Note: the PDK is modified. The flow below ran on ASAP7 with modified .lib files, in which the cells' delays, pin capacitances and power were randomly rescaled. The results are therefore not those of the original ASAP7. The other PDK files (.lef, .gds, wire RC) are unchanged.

===== config.mk =====
export PLATFORM = asap7
export DESIGN_NAME = popcount_act_unit
export DESIGN_NICKNAME = d
export VERILOG_FILES = /design/src/rtl/popcount_act_unit.sv
export SDC_FILE = /design/constraint.sdc
export NUM_CORES = 1
export LEC_CHECK = 0
export ABC_CLOCK_PERIOD_IN_PS = 290
export BC_NLDM_LIB_FILES = /design/modified/asap7sc7p5t_AO_RVT_FF_nldm_211120.lib /design/modified/asap7sc7p5t_INVBUF_RVT_FF_nldm_220122.lib /design/modified/asap7sc7p5t_OA_RVT_FF_nldm_211120.lib /design/modified/asap7sc7p5t_SIMPLE_RVT_FF_nldm_211120.lib /design/modified/asap7sc7p5t_SEQ_RVT_FF_nldm_220123.lib
export CAP_MARGIN = 20
export CORE_MARGIN = 1
export CORE_UTILIZATION = 55
export CORNER = BC
export CTS_CLUSTER_SIZE = 10
export DETAILED_ROUTE_END_ITERATION = 6
export DONT_BUFFER_PORTS = 1
export GPL_ROUTABILITY_DRIVEN = 0
export PLACE_DENSITY = 0.73
export SLEW_MARGIN = 10
export SYNTH_ARGS = -nofsm -noshare
export SYNTH_HDL_FRONTEND = slang
export SYNTH_SLANG_ARGS = --single-unit

===== constraint.sdc =====
# times in ps, capacitances in fF
create_clock -name clk -period 290 [get_ports clk]
set_clock_uncertainty 5 [all_clocks]
set_input_delay 58 -clock clk [delete_from_list [all_inputs] [get_ports clk]]
set_output_delay 58 -clock clk [all_outputs]
set_load 3 [all_outputs]

===== src/rtl/popcount_act_unit.sv =====
// XNOR-popcount accumulator with sign activation for one binarized neuron.
// Define POPCNT_BIAS_EN to add a signed bias input, latched when a neuron starts.
module popcount_act_unit #(
    parameter int FAN_IN     = 784,
    parameter int ACC_WIDTH  = 12,
    parameter int BIAS_WIDTH = 12
) (
    input  logic                 clk,
    input  logic                 rst,
    input  logic                 start,
    input  logic                 in_valid,
    input  logic                 in_bit,
`ifdef POPCNT_BIAS_EN
    input  logic [BIAS_WIDTH-1:0] bias,
`endif
    output logic                 busy,
    output logic [ACC_WIDTH-1:0] acc_out,
    output logic                 act_out,
    output logic                 out_valid,
    output logic                 overflow
);

    localparam int BW = $clog2(FAN_IN + 1);
    localparam int SW = ((ACC_WIDTH > BIAS_WIDTH) ? ACC_WIDTH : BIAS_WIDTH) + 3;
    localparam logic [ACC_WIDTH-1:0] ACC_MAX = '1;
    localparam logic [BW-1:0] LAST_BEAT = BW'(FAN_IN - 1);

    typedef enum logic [1:0] {
        S_IDLE,
        S_ACCUM,
        S_DONE
    } state_e;

    state_e                state_q, state_d;
    logic [BW-1:0]         beat_cnt_q, beat_cnt_d;
    logic [ACC_WIDTH-1:0]  match_cnt_q, match_cnt_d;
    logic                  overflow_q, overflow_d;
    logic [ACC_WIDTH-1:0]  acc_out_q, acc_out_d;
    logic                  act_out_q, act_out_d;
    logic                  out_valid_q, out_valid_d;
    logic                  busy_q, busy_d;
    logic [BIAS_WIDTH-1:0] bias_q;

`ifdef POPCNT_BIAS_EN
    logic [BIAS_WIDTH-1:0] bias_d;
`else
    assign bias_q = '0;
`endif

    // Activation sign: 2*match - FAN_IN + bias, in a width that cannot overflow
    logic signed [SW-1:0] two_m, fan, b_ext, act_sum;

    always_comb begin
        two_m   = SW'({match_cnt_q, 1'b0});
        fan     = SW'(FAN_IN);
        b_ext   = SW'($signed(bias_q));
        act_sum = two_m - fan + b_ext;
    end

    always_comb begin
        state_d     = state_q;
        beat_cnt_d  = beat_cnt_q;
        match_cnt_d = match_cnt_q;
        overflow_d  = overflow_q;
        acc_out_d   = acc_out_q;
        act_out_d   = act_out_q;
        out_valid_d = 1'b0;
`ifdef POPCNT_BIAS_EN
        bias_d      = bias_q;
`endif
        unique case (state_q)
            S_IDLE: begin
                if (start) begin
                    state_d     = S_ACCUM;
                    beat_cnt_d  = '0;
                    match_cnt_d = '0;
                    overflow_d  = 1'b0;
`ifdef POPCNT_BIAS_EN
                    bias_d      = bias;
`endif
                end
            end
            S_ACCUM: begin
                if (in_valid) begin
                    beat_cnt_d = beat_cnt_q + BW'(1);
                    if (!in_bit) begin
                        if (match_cnt_q == ACC_MAX) overflow_d = 1'b1;
                        else match_cnt_d = match_cnt_q + ACC_WIDTH'(1);
                    end
                    if (beat_cnt_q == LAST_BEAT) state_d = S_DONE;
                end
            end
            S_DONE: begin
                acc_out_d   = match_cnt_q;
                act_out_d   = ~act_sum[SW-1];
                out_valid_d = 1'b1;
                state_d     = S_IDLE;
            end
            default: state_d = S_IDLE;
        endcase
        busy_d = (state_d != S_IDLE);
    end

    always_ff @(posedge clk) begin
        if (rst) begin
            state_q     <= S_IDLE;
            beat_cnt_q  <= '0;
            match_cnt_q <= '0;
            overflow_q  <= 1'b0;
            acc_out_q   <= '0;
            act_out_q   <= 1'b0;
            out_valid_q <= 1'b0;
            busy_q      <= 1'b0;
        end else begin
            state_q     <= state_d;
            beat_cnt_q  <= beat_cnt_d;
            match_cnt_q <= match_cnt_d;
            overflow_q  <= overflow_d;
            acc_out_q   <= acc_out_d;
            act_out_q   <= act_out_d;
            out_valid_q <= out_valid_d;
            busy_q      <= busy_d;
        end
    end

`ifdef POPCNT_BIAS_EN
    always_ff @(posedge clk) begin
        if (rst) bias_q <= '0;
        else bias_q <= bias_d;
    end
`endif

    assign busy      = busy_q;
    assign acc_out   = acc_out_q;
    assign act_out   = act_out_q;
    assign out_valid = out_valid_q;
    assign overflow  = overflow_q;

endmodule

===== asap7_excerpts/config.mk =====
# Excerpt of asap7/config.mk
# A value set with ?= is a default, which the design's own settings replace.
export DONT_USE_CELLS          = *x1p*_ASAP7* *xp*_ASAP7*
export DONT_USE_CELLS          += SDF* ICG*
export MIN_ROUTING_LAYER       ?= M2
export MIN_CLK_ROUTING_LAYER   ?= M4
export MAX_ROUTING_LAYER       ?= M7

===== asap7_excerpts/tech.lef =====
# Excerpt of asap7/lef/asap7_tech_1x_201209.lef
LAYER M2
  TYPE ROUTING ;
  DIRECTION HORIZONTAL ;
  WIDTH 0.018 ;
  PITCH 0.045 0.036 ;
END M2
LAYER M3
  TYPE ROUTING ;
  DIRECTION VERTICAL ;
  PITCH 0.036 ;
  WIDTH 0.018 ;
END M3
LAYER M4
  TYPE ROUTING ;
  DIRECTION HORIZONTAL ;
  PITCH 0.048 ;
  WIDTH 0.024 ;
END M4
LAYER M5
  TYPE ROUTING ;
  DIRECTION VERTICAL ;
  PITCH 0.048 ;
  WIDTH 0.024 ;
END M5
LAYER M6
  TYPE ROUTING ;
  DIRECTION HORIZONTAL ;
  PITCH 0.064 ;
  WIDTH 0.032 ;
END M6
LAYER M7
  TYPE ROUTING ;
  DIRECTION VERTICAL ;
  PITCH 0.064 ;
  WIDTH 0.032 ;
  TYPE ROUTING ;
  DIRECTION VERTICAL ;
END M7
# Excerpt of asap7/lef/asap7sc7p5t_28_R_1x_220121a.lef
SITE asap7sc7p5t
  CLASS CORE ;
  SIZE 0.054 BY 0.270 ;
END asap7sc7p5t

===== asap7_excerpts/setRC.tcl =====
# Excerpt of asap7/setRC.tcl
# Resistance in kohm and capacitance in fF, per um of wire. Final timing uses extracted values instead.
set_layer_rc -layer M2 -resistance 4.62311E-02 -capacitance 1.84542E-01
set_layer_rc -layer M3 -resistance 3.63251E-02 -capacitance 1.53955E-01
set_layer_rc -layer M4 -resistance 2.03083E-02 -capacitance 1.89434E-01
set_layer_rc -layer M5 -resistance 1.93005E-02 -capacitance 1.71593E-01
set_layer_rc -layer M6 -resistance 1.18619E-02 -capacitance 1.76146E-01
set_layer_rc -layer M7 -resistance 1.25311E-02 -capacitance 1.47030E-01
set_wire_rc -signal -resistance 3.23151E-02 -capacitance 1.73323E-01
set_wire_rc -clock -resistance 5.13971E-02 -capacitance 1.44549E-01

===== asap7_excerpts/modified/cells.lib =====
/* modified .lib: these are not the original PDK's values */
/* Excerpt of the modified library that the flow read. Cells: for some kinds of gate, the type with
   the most instances after synthesis of run 1. Some cells of the worst setup path after layout of
   run 1 are included. Some of that path's arcs have their delay table, with only the index points
   near the path's slews and loads. Where several tables fit an arc's edges, the slowest sets its
   delay; tables that set no delay on this path are left out. Further tables are examples, with
   their first few index points only. Units and nominal conditions, the same in each file, are given
   once. Everything else is left out. */
/* /design/modified/asap7sc7p5t_AO_RVT_FF_nldm_211120.lib (modified) */
library (asap7sc7p5t_AO_RVT_FF_nldm_211120) {
  delay_model : table_lookup;
  capacitive_load_unit (1,ff);
  leakage_power_unit : "1pW";
  time_unit : "1ps";
  voltage_unit : "1V";
  nom_voltage : 0.77;
  lu_table_template (delay_template_7x7_x1) {
    variable_1 : input_net_transition;
    variable_2 : total_output_net_capacitance;
  }
  cell (AO21x1_ASAP7_75t_R) {
    area : 0.08748;
    leakage_power () {
      value : 129.584;
    }
    pin (Y) {
      direction : output;
      function : "(A1 * A2) + (B)";
      timing () {
        related_pin : "B";
        timing_sense : positive_unate;
        timing_type : combinational;
        when : "(!A1 * A2)";
        cell_fall (delay_template_7x7_x1) {
          index_1 ("10, 20, 40");
          index_2 ("0.72, 1.44, 2.88");
          values ( \
            "15.1347, 17.1883, 20.7426", \
            "17.0979, 19.172, 22.7477", \
            "20.1296, 22.2829, 25.9322" \
          );
        }
      }
    }
    pin (A1) {
      direction : input;
      capacitance : 0.632408;
    }
    pin (A2) {
      direction : input;
      capacitance : 0.646856;
    }
    pin (B) {
      direction : input;
      capacitance : 0.647152;
    }
  }
}
/* /design/modified/asap7sc7p5t_INVBUF_RVT_FF_nldm_220122.lib (modified) */
library (asap7sc7p5t_INVBUF_RVT_FF_nldm_211120) {
  lu_table_template (delay_template_7x7_x1) {
    variable_1 : input_net_transition;
    variable_2 : total_output_net_capacitance;
  }
  cell (BUFx2_ASAP7_75t_R) {
    area : 0.0729;
    leakage_power () {
      value : 79.1505;
    }
    pin (Y) {
      direction : output;
      function : "A";
      timing () {
        related_pin : "A";
        timing_sense : positive_unate;
        timing_type : combinational;
        cell_rise (delay_template_7x7_x1) {
          index_1 ("5, 10, 20");
          index_2 ("1.44, 2.88, 5.76");
          values ( \
            "17.7095, 20.9012, 26.5607", \
            "19.8375, 23.021, 28.684", \
            "23.6086, 26.7723, 32.4209" \
          );
        }
      }
    }
    pin (A) {
      direction : input;
      capacitance : 0.657828;
    }
  }
  cell (INVx1_ASAP7_75t_R) {
    area : 0.04374;
    leakage_power () {
      value : 41.4226;
    }
    pin (Y) {
      direction : output;
      function : "!A";
      timing () {
        related_pin : "A";
        timing_sense : negative_unate;
        timing_type : combinational;
        cell_rise (delay_template_7x7_x1) {
          index_1 ("5, 10");
          index_2 ("0.72, 1.44, 2.88");
          values ( \
            "6.74396, 9.30826, 14.3296", \
            "8.66312, 11.4919, 16.4905" \
          );
        }
      }
    }
    pin (A) {
      direction : input;
      capacitance : 0.676879;
    }
  }
}
/* /design/modified/asap7sc7p5t_OA_RVT_FF_nldm_211120.lib (modified) */
library (asap7sc7p5t_OA_RVT_FF_nldm_211120) {
  lu_table_template (delay_template_7x7_x1) {
    variable_1 : input_net_transition;
    variable_2 : total_output_net_capacitance;
  }
  power_lut_template (power_template_7x7_x1) {
    variable_1 : input_transition_time;
    variable_2 : total_output_net_capacitance;
  }
  cell (OA211x2_ASAP7_75t_R) {
    area : 0.11664;
    leakage_power () {
      value : 121.956;
    }
    pin (Y) {
      direction : output;
      function : "(A1 * B * C) + (A2 * B * C)";
      timing () {
        related_pin : "B";
        timing_sense : positive_unate;
        timing_type : combinational;
        when : "(A1 * A2 * C)";
        cell_fall (delay_template_7x7_x1) {
          index_1 ("80, 160, 320");
          index_2 ("1.44, 2.88");
          values ( \
            "54.0382, 57.4428", \
            "72.4601, 76.2524", \
            "100.01, 104.279" \
          );
        }
      }
      internal_power () {
        related_pin : "C";
        when : "(!A1 * A2 * B)";
        rise_power (power_template_7x7_x1) {
          index_1 ("5, 10");
          index_2 ("1.44, 2.88");
          values ( \
            "0.217684, 0.223375", \
            "0.215665, 0.221163" \
          );
        }
      }
    }
    pin (A1) {
      direction : input;
      capacitance : 0.551989;
    }
    pin (A2) {
      direction : input;
      capacitance : 0.581827;
    }
    pin (B) {
      direction : input;
      capacitance : 0.445757;
    }
    pin (C) {
      direction : input;
      capacitance : 0.456206;
    }
  }
}
/* /design/modified/asap7sc7p5t_SIMPLE_RVT_FF_nldm_211120.lib (modified) */
library (asap7sc7p5t_SIMPLE_RVT_FF_nldm_250407) {
  lu_table_template (delay_template_7x7) {
    variable_1 : input_net_transition;
    variable_2 : total_output_net_capacitance;
  }
  power_lut_template (power_template_7x7) {
    variable_1 : input_transition_time;
    variable_2 : total_output_net_capacitance;
  }
  cell (AND3x1_ASAP7_75t_R) {
    area : 0.08748;
    cell_leakage_power : 59.9685;
    leakage_power () {
      value : 59.9685;
    }
    pin (Y) {
      direction : output;
      function : "(A * B * C)";
      timing () {
        related_pin : "A";
        timing_sense : positive_unate;
        timing_type : combinational;
        cell_rise (delay_template_7x7) {
          index_1 ("20, 40, 80, 160");
          index_2 ("1.44, 2.88");
          values ( \
            "19.0839, 22.8724", \
            "22.0073, 25.8935", \
            "26.1397, 29.9849", \
            "32.0326, 35.9543" \
          );
        }
      }
    }
    pin (A) {
      direction : input;
      capacitance : 0.496525;
    }
    pin (B) {
      direction : input;
      capacitance : 0.46546;
    }
    pin (C) {
      direction : input;
      capacitance : 0.490517;
    }
  }
  cell (NAND2x1_ASAP7_75t_R) {
    area : 0.08748;
    cell_leakage_power : 96.3901;
    leakage_power () {
      value : 96.3901;
    }
    pin (Y) {
      direction : output;
      function : "(!A) + (!B)";
      timing () {
        related_pin : "A";
        timing_sense : negative_unate;
        timing_type : combinational;
        cell_rise (delay_template_7x7) {
          index_1 ("5, 10, 20");
          index_2 ("0.72, 1.44, 2.88");
          values ( \
            "6.51415, 8.19605, 11.4654", \
            "7.89094, 9.58289, 12.8745", \
            "10.3272, 12.3404, 15.7618" \
          );
        }
      }
      internal_power () {
        related_pin : "B";
        rise_power (power_template_7x7) {
          index_1 ("5, 10");
          index_2 ("0.72, 1.44, 2.88");
          values ( \
            "0.274532, 0.300152, 0.323594", \
            "0.250389, 0.272617, 0.298472" \
          );
        }
      }
    }
    pin (A) {
      direction : input;
      capacitance : 0.895553;
    }
    pin (B) {
      direction : input;
      capacitance : 0.896856;
    }
  }
  cell (NOR2x1_ASAP7_75t_R) {
    area : 0.08748;
    cell_leakage_power : 71.103;
    leakage_power () {
      value : 71.103;
    }
    pin (Y) {
      direction : output;
      function : "(!A * !B)";
      timing () {
        related_pin : "B";
        timing_sense : negative_unate;
        timing_type : combinational;
        cell_fall (delay_template_7x7) {
          index_1 ("5, 10, 20, 40");
          index_2 ("2.88, 5.76, 11.52");
          values ( \
            "15.043, 24.2336, 42.4139", \
            "17.1077, 26.3567, 44.5837", \
            "21.23, 30.6154, 48.9079", \
            "27.2101, 38.8336, 57.6372" \
          );
        }
      }
    }
    pin (A) {
      direction : input;
      capacitance : 0.904235;
    }
    pin (B) {
      direction : input;
      capacitance : 0.916478;
    }
  }
  cell (OR4x1_ASAP7_75t_R) {
    area : 0.10206;
    cell_leakage_power : 108.581;
    leakage_power () {
      value : 108.581;
    }
    pin (Y) {
      direction : output;
      function : "(A) + (B) + (C) + (D)";
      timing () {
        related_pin : "A";
        timing_sense : positive_unate;
        timing_type : combinational;
        cell_rise (delay_template_7x7) {
          index_1 ("5, 10");
          index_2 ("0.72, 1.44");
          values ( \
            "7.75321, 9.35404", \
            "8.86101, 10.4638" \
          );
        }
      }
    }
    pin (A) {
      direction : input;
      capacitance : 0.499267;
    }
    pin (B) {
      direction : input;
      capacitance : 0.46637;
    }
    pin (C) {
      direction : input;
      capacitance : 0.465374;
    }
    pin (D) {
      direction : input;
      capacitance : 0.479137;
    }
  }
  cell (XOR2x2_ASAP7_75t_R) {
    area : 0.16038;
    cell_leakage_power : 217.654;
    leakage_power () {
      value : 217.654;
    }
    pin (Y) {
      direction : output;
      function : "(A * !B) + (!A * B)";
      timing () {
        related_pin : "A";
        timing_sense : non_unate;
        timing_type : combinational;
        cell_rise (delay_template_7x7) {
          index_1 ("5, 10, 20");
          index_2 ("1.44, 2.88");
          values ( \
            "31.2163, 34.7099", \
            "33.1992, 36.6984", \
            "36.6478, 40.1499" \
          );
        }
      }
    }
    pin (A) {
      direction : input;
      capacitance : 0.975909;
    }
    pin (B) {
      direction : input;
      capacitance : 1.06011;
    }
  }
}
/* /design/modified/asap7sc7p5t_SEQ_RVT_FF_nldm_220123.lib (modified) */
library (asap7sc7p5t_SEQ_RVT_FF_nldm_220123) {
  lu_table_template (delay_template_7x7) {
    variable_1 : input_net_transition;
    variable_2 : total_output_net_capacitance;
  }
  power_lut_template (passive_power_template_7x1) {
    variable_1 : input_transition_time;
  }
  cell (DFFHQNx1_ASAP7_75t_R) {
    area : 0.2916;
    leakage_power () {
      value : 209.47;
    }
    pin (QN) {
      direction : output;
      function : "IQN";
      timing () {
        related_pin : "CLK";
        timing_sense : non_unate;
        timing_type : rising_edge;
        cell_rise (delay_template_7x7) {
          index_1 ("10, 20, 40");
          index_2 ("5.76, 11.52");
          values ( \
            "40.4391, 52.5773", \
            "42.3995, 54.5268", \
            "45.2183, 57.3454" \
          );
        }
      }
    }
    pin (CLK) {
      direction : input;
      capacitance : 0.417608;
      internal_power () {
        when : "(!D * !QN)";
        fall_power (passive_power_template_7x1) {
          index_1 ("5, 10, 20");
          values ( \
            "0.744537, 0.738527, 0.733178" \
          );
        }
      }
    }
    pin (D) {
      direction : input;
      capacitance : 0.49708;
    }
    ff (IQN,IQNN) {
      clocked_on : "CLK";
      next_state : "!D";
    }
  }
}

(results with the modified .lib)
[Cells and area after synthesis of run 1, for the excerpt's cell types]
Cells by type
  DFFHQNx1: number 40, area 11.664 um^2
  INVx1: number 25, area 1.094 um^2
  NAND2x1: number 21, area 1.837 um^2
  OA211x2: number 14, area 1.633 um^2
  AO21x1: number 12, area 1.050 um^2
  OR4x1: number 10, area 1.021 um^2
  AND3x1: number 10, area 0.875 um^2
  NOR2x1: number 4, area 0.350 um^2
  BUFx2: number 4, area 0.292 um^2
  XOR2x2: number 2, area 0.321 um^2
  other types (28): number 67, area 8.281 um^2
  total: number 209, area 28.416 um^2

[Slew, load and delay along the final worst setup path of run 1]
With extracted wires. A load is pins plus wire; the timer also models wire resistance, so a delay can differ from the table's value at that load.
Launch
  kind: flip-flop to flip-flop
  clock arrival at the launching flip-flop: 53.8 ps
Arcs
  DFFHQNx1: arc CLK to QN, transitions rise to rise, input wire delay 0.0 ps, slew at the input 31.0 ps, load 7.81 fF, cell delay 48.1 ps
  AND3x1: arc A to Y, transitions rise to rise, input wire delay 0.5 ps, slew at the input 42.1 ps, load 2.35 fF, cell delay 24.6 ps
  NOR2x1: arc B to Y, transitions rise to fall, input wire delay 0.1 ps, slew at the input 16.5 ps, load 10.53 fF, cell delay 42.3 ps
  OA211x2: arc B to Y, transitions fall to fall, input wire delay 3.2 ps, slew at the input 82.5 ps, load 0.69 fF, cell delay 52.8 ps
  AO21x1: arc B to Y, transitions fall to fall, input wire delay 0.0 ps, slew at the input 12.4 ps, load 0.58 fF, cell delay 15.2 ps
At the end point
  arrival: 240.7 ps
  required time: 338.3 ps
  path slack: 97.6 ps

(results with the modified .lib)
==> out/metrics.yaml, run 1 <==
routing:
  wl_microns: 449
  avgViaCountPerCell: 6.992
  routedWlPerCell_microns: 1.714
  drc: 0
  drt_iter0_markers: 44
  vias: 1832
  ant_nets: 0
  dr.pass1.iters: 3
cells_and_area:
  area_growth_pct: 4.311
  final-seq-area_sq_um: 11.66
  drive_above_1_share: 0.2476
  antenna_cells: 0
  fin_nets: 214
  multi_input_area_sq_um: 14.43
  final_area_sq_um: 29.64
  fillers: 263
timing:
  tns_ps: 0
  post-route-period-util: 0.6634
  final-hold-violation-count: 0
  setup_violations: 0
  max_freq_ghz: 5.198
  maxSlewHeadroom: 0.7087
  rsz0062_at_grt: "no"
  worst_slew_pin_slew_ps: 93.22
  maxSlewViolCount: 0
  min_period_ps: 192.4
critical_path:
  start_kind: "flop"
  critical_path.startpoint: "state_q[1]"
  endpoint_kind: "flop"
  timing.rr.start: "state_q[1]"
  r2r_cells: 4
  path_class: "reg -> reg"
  worst_ep_arrival_time_ps: 241
  required_ps: 338
  crit_fanout: 12
floorplanning:
  initial_core_util: 0.5679
  rows: 26
  ioPinCount: 21
  die_w_microns: 9.187
  dieArea_sq_um: 84.40
  core_sq_um: 50.04
  die_h_microns: 9.187
cts:
  cts_sinks: 40
  clk_latency_ps: 55
  cts_root_buf: "BUFx2"
  tritoncts: "done"
  clockBufferDepth: 2
  path_clk_slew_ps: 31
  cts_buffers: 5
  postCtsSetupBuffers: 0
  h-tree-depth: 2
placed_design:
  placed_area_sq_um: 28.85
  port_buffers: 0
  hpwlAfterDp_microns: 334.9
synth:
  ys.flop_type: "DFFHQNx1"
  ys_seq_area_frac: 0.4105
  synth_commonest_cells: "40 x DFFHQNx1, 25 x INVx1, 21 x NAND2x1, 14 x OA211x2, 12 x AO21x1"
  synth.top_cell.area_share: 0.4105
  synthCells: 209
  yosysTopAreaCell: "DFFHQNx1"
  ys_ff_latch: 40
  synth.most_common_cell: "DFFHQNx1"
  yosysWarnings: 1
  ys_async_sr_fraction: 0
  avgSynthCellArea_sq_um: 0.1360
  syn_nets: 214
  synth_area_leaders: "DFFHQNx1 41%, NAND2x1 6.5%, OA211x2 5.7%, AOI22x1 4.6%, INVx1 3.8%"
  ys_types: 38
  netlist_area_sq_um: 28.42
power_and_ir_drop:
  power.leakage_uw: 0.02449
  p_per_area_mw_per_mm2: 12440
  power_uw: 368.6
  ir_drop_mv: 2.964
grt:
  grt_max_degree: 23
  grt_pass1_vias: 1723
  track_usage: 0.06699
  grt_pass1_wl_microns: 751
  globalRouteOverflowTotal: 0
min_path:
  min-delay-start: "rst"
  holdCritPathClass: "in -> reg"
  hold_depth: 2
run:
  cap_violations: 0
run_status:
  status: "completed"
worst paths after layout:
kind / slack [ps] / end
max: 98 / beat_cnt_q[9]
min: 5 / overflow
max reg2reg: 98 / beat_cnt_q[9]
min reg2reg: 25 / overflow
state kept, by name, indices dropped and copies added (netlist names):
name and count:
acc_out 12, match_cnt_q 12, beat_cnt_q 10, state_q 2, act_out 1, busy 1
out_valid 1, overflow 1
repair_timing:
action,4_1_cts,5_1_grt
hold buffers,1,0
setup endpoints to repair,0,0
hold endpoints to repair,2,0
gates resized for setup,0,0
routing by layer:
layer  up-vias  wire, microns  global-route usage
M1         734              -                   -
M2         987            180              0.1497
M3          96            219              0.1295
M4          15             38             0.02490
M5           0             12             0.02202
M6           0              0                   0
M7           -              0                   0
stage by stage:
stage / util / setup WS [ps] / cells / hold slack [ps]
finish: 0.5924 / 97.62 / 262 / 4.718
global route: 0.5924 / 91.63 / 262 / 1.517
CTS: 0.5924 / 98.94 / 262 / 3.495
detailed placement: 0.5766 / 90.59 / 253 / 23.68
global placement: 0.5766 / 94.24 / 253 / 23.31
floorplan: - / 117.6 / 209 / 22.53
where the power goes:
group / leakage, uW / total, uW / internal, uW / switching (uW)
clock network: 0.000445 / 126 / 66.7 / 59.6
logic: 0.0149 / 27.7 / 10.8 / 16.8
registers: 0.00915 / 215 / 212 / 2.20
cells in the final DEF, fill, tap and decap left out, types with 2 or more instances in the layout:
| cell | netlist | routed |
|---|---|---|
| AND2x2 | 6 | 6 |
| AND3x1 | 10 | 10 |
| AND4x1 | 2 | 2 |
| AO21x1 | 12 | 12 |
| AOI211x1 | 2 | 2 |
| AOI21x1 | 5 | 5 |
| AOI22x1 | 9 | 9 |
| BUFx2 | 4 | 6 |
| BUFx4f | 1 | 2 |
| DFFHQNx1 | 40 | 40 |
| INVx1 | 25 | 25 |
| INVx3 | 2 | 2 |
| NAND2x1 | 21 | 21 |
| NOR2x1 | 4 | 4 |
| OA211x2 | 14 | 14 |
| OA21x2 | 2 | 2 |
| OAI21x1 | 5 | 5 |
| OR2x2 | 5 | 5 |
| OR3x1 | 8 | 8 |
| OR3x2 | 2 | 2 |
| OR4x1 | 10 | 10 |
| OR5x1 | 3 | 3 |
| XOR2x2 | 2 | 2 |
critical path, cell delays in order (launching register included):
cell      delay, ps
DFFHQNx1         48
AND3x1           25
NOR2x1           42
OA211x2          53
AO21x1           15
cells by family after synthesis:
kind of cell | after synthesis | share of synthesized area
compound gates | 53 | 0.2258
xor+xnor | 3 | 0.01693
buf+inv | 35 | 0.08158
flops | 40 | 0.4105
simple gates | 78 | 0.2653
area by class of cell:
type                            count  area share
Clock buffer                        8     0.02410
Inverter                           27     0.04181
Multi-Input combinational cell    134      0.4870
Sequential cell                    40      0.3935
Tap cell                           52     0.05116
Timing Repair Buffer                1    0.002459
No activity file was read; power rests on OpenSTA's default activity.
==> run 2: changes to the inputs <==
- ABC_CLOCK_PERIOD_IN_PS: 290 -> 200
- clock period: 290 -> 200 ps (I/O delays scaled with it)
(results with the modified .lib)
==> run 2 against run 1 <==
Wire length increased by 2.7%. Critical path depth unchanged. Register-to-register slack got worse by 83 ps. Setup slack got worse by 83 ps. Final area increased by 0.98%. Cell count increased by 1.9%. Largest cell class unchanged.
==> out/metrics.yaml, run 2 (synthesis gave the netlist of run 1 again) <==
run_status:
  status: "completed"  # unchanged
routing:
  dr.pass1.iters: 2  # was 3
  drt_iter0_markers: 51  # was 44
  ant_nets: 0  # unchanged
  vias: 1877  # was 1832
  avgViaCountPerCell: 7.030  # was 6.992
  routedWlPerCell_microns: 1.727  # was 1.714 microns
  m4WireLength_microns: 47  # was 38 microns
  highest_layer: "M5"  # unchanged
  drc: 0  # unchanged
  wl_microns: 461  # was 449 microns
  routed-wl-m3_microns: 220  # was 219 microns
  drt-m2-wl_microns: 180  # unchanged
timing:
  min_period_ps: 185.8  # was 192.4 ps
  post-route-period-util: 0.9288  # was 0.6634
  max_freq_ghz: 5.383  # was 5.198 GHz
  tns_ps: 0  # unchanged
  setup_violations: 0  # unchanged
  rsz0062_at_grt: "no"  # unchanged
  maxSlewHeadroom: 0.7212  # was 0.7087
  worst_slew_pin_slew_ps: 89.21  # was 93.22 ps
  maxSlewViolCount: 0  # unchanged
  final-hold-violation-count: 0  # unchanged
critical_path:
  slowest_stage: "OA211x2"  # unchanged
  start_kind: "flop"  # unchanged
  critical-path-top-delay-family: "compound AO/OA/AOI/OAI gates"  # unchanged
  worst_ep_arrival_time_ps: 238  # was 241 ps
  max_stage_delay_ps: 52  # was 53 ps
  path_class: "reg -> reg"  # unchanged
  crit_fanout: 12  # unchanged
  required_ps: 252  # was 338 ps
  endpoint_kind: "flop"  # unchanged
  path_buf_inv: 0  # unchanged
  worstPathCellList: "AND3x1, NOR2x1, OA211x2, AO21x1"  # unchanged
cells_and_area:
  utilization: 0.5982  # was 0.5924
  area_growth_pct: 5.337  # was 4.311%
  final-seq-area_sq_um: 11.66  # unchanged
  fillers: 252  # was 263
  final_area_sq_um: 29.93  # was 29.64 sq um
  drive_above_1_share: 0.2651  # was 0.2476
  multi_input_area_sq_um: 14.43  # unchanged
  fin_nets: 220  # was 214
  antenna_cells: 0  # unchanged
  final_cell_mix: "40 x DFFHQNx1, 25 x INVx1, 21 x NAND2x1"  # unchanged
  layout_commonest_cell: "DFFHQNx1"  # unchanged
placed_design:
  port_buffers: 0  # unchanged
  hpwlAfterDp_microns: 340.1  # was 334.9 microns
  placed_area_sq_um: 28.94  # was 28.85 sq um
cts:
  path_clk_slew_ps: 30  # was 31 ps
  post_cts_resized: 0  # unchanged
  tritoncts: "done"  # unchanged
  cts_sinks: 40  # unchanged
  cts_root_buf: "BUFx2"  # unchanged
  cts_buffers: 5  # unchanged
  h-tree-depth: 2  # unchanged
  clk_latency_ps: 54  # was 55 ps
  postCtsSetupBuffers: 0  # unchanged
  clockBufferDepth: 2  # unchanged
  holdBufCountCts: 5  # was 1
floorplanning:
  ioPinCount: 21  # unchanged
  dieArea_sq_um: 84.40  # unchanged
  core_sq_um: 50.04  # unchanged
  rows: 26  # unchanged
  die_w_microns: 9.187  # unchanged
  initial_core_util: 0.5679  # unchanged
  die_h_microns: 9.187  # unchanged
grt:
  grt_pass1_vias: 1674  # was 1723
  track_usage: 0.06900  # was 0.06699
  grt_max_degree: 23  # unchanged
  grt_pass1_wl_microns: 768  # was 751 microns
  globalRouteOverflowTotal: 0  # unchanged
power_and_ir_drop:
  ir_drop_mv: 3.714  # was 2.964 mV
  power.leakage_uw: 0.02465  # was 0.02449 uW
  p_per_area_mw_per_mm2: 16950  # was 12440 mW/mm^2
run:
  cap_violations: 0  # unchanged
min_path:
  holdCritPathClass: "in -> reg"  # unchanged
==> run 2: worst min-delay path: cells and delay by family <==
kind / cells / cell delay (ps)
AO/OA/AOI/OAI: 1 / 11
AND/OR/NAND/NOR: 3 / 22
==> run 2: through the flow <==
step	worst slack [ps]	hold slack (ps)	total power [uW]	cells
3_5_place_dp	13.59	24.15	363.3	254
2_1_floorplan	30.96	22.53	367.2	209
5_1_grt	9.193	0.06061	516.9	267
4_1_cts	15.63	0.06502	506.6	266
3_3_place_gp	15.93	23.33	362.5	254
6_report	14.23	3.291	507.4	267
==> run 2: layout make-up <==
type / instances / share of cell area
inverter: 27 / 0.04140
sequential: 40 / 0.3897
timing repair buffer: 7 / 0.01754
tap: 52 / 0.05066
multi-input combinational: 134 / 0.4822
clock buffer: 7 / 0.01851
==> run 2: path summary, 6_finish.rpt <==
kind                                  from            end  slack, ps  cells after the start
worst min register to register    overflow       overflow         25                      1
worst max-delay path            state_q[1]  beat_cnt_q[9]         14                      4
worst min-delay path              in_valid  beat_cnt_q[4]          3                      4
worst max register to register  state_q[1]  beat_cnt_q[9]         14                      4
==> run 2: metal layers <==
metal | track usage | vias to the layer above
M7 | 0 | -
M4 | 0.02682 | 14
M3 | 0.1321 | 110
M1 | - | 745
M2 | 0.1574 | 1008
M5 | 0.01952 | 0
M6 | 0 | 0
==> run 2: power by group <==
group	internal (uW)	switching, uW	total, uW
logic	18.0	26.0	44.1
registers	308	3.24	311
clock network	69.4	82.6	152
total	395	112	507
==> run 3: changes to the inputs <==
- CORE_ASPECT_RATIO: default -> 1.25
(results with the modified .lib)
==> run 3 against run 2 <==
Global-route usage increased by 0.085 points. Final area increased by 1.2%. Fmax is 4.4% higher. Non-clock buffer count increased by 2. Die area is 0.23% higher. Register-to-register slack gained 8 ps.
==> out/metrics.yaml, run 3 (synthesis gave the netlist of run 1 again) <==
critical_path:
  path_buf_inv: 1  # was 0
  required_ps: 246  # was 252 ps
  worstPathCellList: "AND3x1, NOR2x1, BUFx3, AOI22x1, OAI21x1"  # was AND3x1, NOR2x1, OA211x2, AO21x1
  worst-path-stages: 5  # was 4
  worst_ep_arrival_time_ps: 224  # was 238 ps
  endpoint_kind: "flop"  # unchanged
  max_stage_delay_ps: 48  # was 52 ps
  slowest_stage: "DFFHQNx1"  # was OA211x2
  critical-path-top-delay-family: "simple AND/OR/NAND/NOR gates"  # was compound AO/OA/AOI/OAI gates
  critical_path.startpoint: "state_q[0]"  # was state_q[1]
  r2r_cells: 5  # was 4
  start_kind: "flop"  # unchanged
  crit_fanout: 10  # was 12
  path_class: "reg -> reg"  # unchanged
  timing.rr.start: "state_q[0]"  # was state_q[1]
grt:
  grt_pass1_wl_microns: 759  # was 768 microns
  grt_max_degree: 23  # unchanged
  grt_pass1_vias: 1749  # was 1674
  track_usage: 0.06985  # was 0.06900
  globalRouteOverflowTotal: 0  # unchanged
min_path:
  holdCritPathClass: "in -> reg"  # unchanged
  min-delay-start: "in_valid"  # unchanged
  hold_depth: 4  # unchanged
cells_and_area:
  antenna_cells: 0  # unchanged
  drive_above_1_share: 0.2719  # was 0.2651
  fillers: 255  # was 252
  fin_cells: 275  # was 267
  final_cell_mix: "40 x DFFHQNx1, 25 x INVx1, 21 x NAND2x1"  # unchanged
  area_growth_pct: 6.569  # was 5.337%
  fin_nets: 222  # was 220
  layout_commonest_cell: "DFFHQNx1"  # unchanged
run_status:
  status: "completed"  # unchanged
timing:
  min_period_ps: 178.0  # was 185.8 ps
  maxSlewHeadroom: 0.8083  # was 0.7212
  maxSlewViolCount: 0  # unchanged
  final-hold-violation-count: 0  # unchanged
  max_freq_ghz: 5.618  # was 5.383 GHz
  setup_violations: 0  # unchanged
  worst_slew_pin_slew_ps: 61.36  # was 89.21 ps
  post-route-period-util: 0.8899  # was 0.9288
  rsz0062_at_grt: "no"  # unchanged
  tns_ps: 0  # unchanged
cts:
  clk_latency_ps: 54  # about the same
  tritoncts: "done"  # unchanged
  path_clk_slew_ps: 31  # was 30 ps
  cts_buffers: 5  # unchanged
  cts_sinks: 40  # unchanged
  h-tree-depth: 2  # unchanged
  clockBufferDepth: 2  # unchanged
  cts_root_buf: "BUFx2"  # unchanged
  post_cts_resized: 0  # unchanged
power_and_ir_drop:
  power.leakage_uw: 0.02486  # was 0.02465 uW
  p_seq_frac: 0.613  # about the same
  p_int_uw: 396.3  # was 395.4 uW
  pwr-share-clk: 0.299  # was 0.300
  p_comb_frac: 0.088  # was 0.087
  p_per_area_mw_per_mm2: 16770  # was 16950 mW/mm^2
  p_switching_uw: 111.6  # was 111.9 uW
  switching_share: 0.2198  # was 0.2206
  ir_drop_mv: 3.551  # was 3.714 mV
floorplanning:
  die_w_microns: 8.429  # was 9.187 microns
  ioPinCount: 21  # unchanged
  core_sq_um: 49.89  # was 50.04 sq um
  die_h_microns: 10.04  # was 9.187 microns
  rows: 29  # was 26
  initial_core_util: 0.5695  # was 0.5679
  dieArea_sq_um: 84.59  # was 84.40 sq um
routing:
  dr.pass1.iters: 3  # was 2
  avgViaCountPerCell: 6.607  # was 7.030
  vias: 1817  # was 1877
  drt_iter0_markers: 37  # was 51
  routedWlPerCell_microns: 1.633  # was 1.727 microns
  ant_nets: 0  # unchanged
  drc: 0  # unchanged
  wl_microns: 449  # was 461 microns
run:
  cap_violations: 0  # unchanged
placed_design:
  hpwlAfterDp_microns: 343.1  # was 340.1 microns
  port_buffers: 0  # unchanged
  post-place-cells: 262  # was 254
run 3: cell types whose count changed in the layout (fill, tap and decap cells not counted):
cell   change
BUFx3      +2
run 3: routing by layer:
layer | GRT usage | up-vias | wire, microns
M4 | 0.02371 | 17 | 35
M1 | - | 749 | -
M2 | 0.1327 | 974 | 154
M5 | 0.02410 | 0 | 14
M6 | 0 | 0 | 0
M7 | 0 | - | 0
M3 | 0.1564 | 77 | 245
run 3: worst paths after layout:
path                     end  slack, ps
max          match_cnt_q[10]         22
min reg2reg         overflow         25
min            beat_cnt_q[4]          4
max reg2reg  match_cnt_q[10]         22
run 3: final cells by class:
type / count / area, sq um / area share
multi-input cells: 134 / 14.43 / 0.4766
flip-flops and latches: 40 / 11.66 / 0.3852
well taps: 58 / 1.691 / 0.05585
inverters: 27 / 1.239 / 0.04092
repair buffers: 9 / 0.6998 / 0.02311
clock buffers: 7 / 0.5540 / 0.01830
run 3: worst min-delay path: cells and delay by family:
family,cells,cell delay (ps)
and+or+nand+nor,3,22
AOI/OAI and AO/OA,1,10
run 3: through the flow:
stage,hold WS [ps],instance area (sq um),util,setup WS [ps],power [uW]
after global placement,23.32,29.29,0.5871,28.18,363.6
after floorplan,22.53,28.42,-,30.96,367.2
after CTS,2.217,30.28,0.6070,24.27,509.6
after detailed placement,23.96,29.29,0.5871,24.37,364.2
final,3.748,30.28,0.6070,22.01,507.9
after global routing,2.516,30.28,0.6070,15.83,521.8
run 3: power by group through the flow:
stage,logic [uW],registers (uW),clock network [uW]
after floorplan,44.3,323,0
after global placement,40.4,323,0
after detailed placement,40.8,323,0
after CTS,44.7,311,154
after global routing,46.6,312,164
final,44.9,311,152
run 3: repair_timing:
action,4_1_cts,5_1_grt
hold buffers,6,0
hold endpoints to repair,10,0
setup buffers,0,0
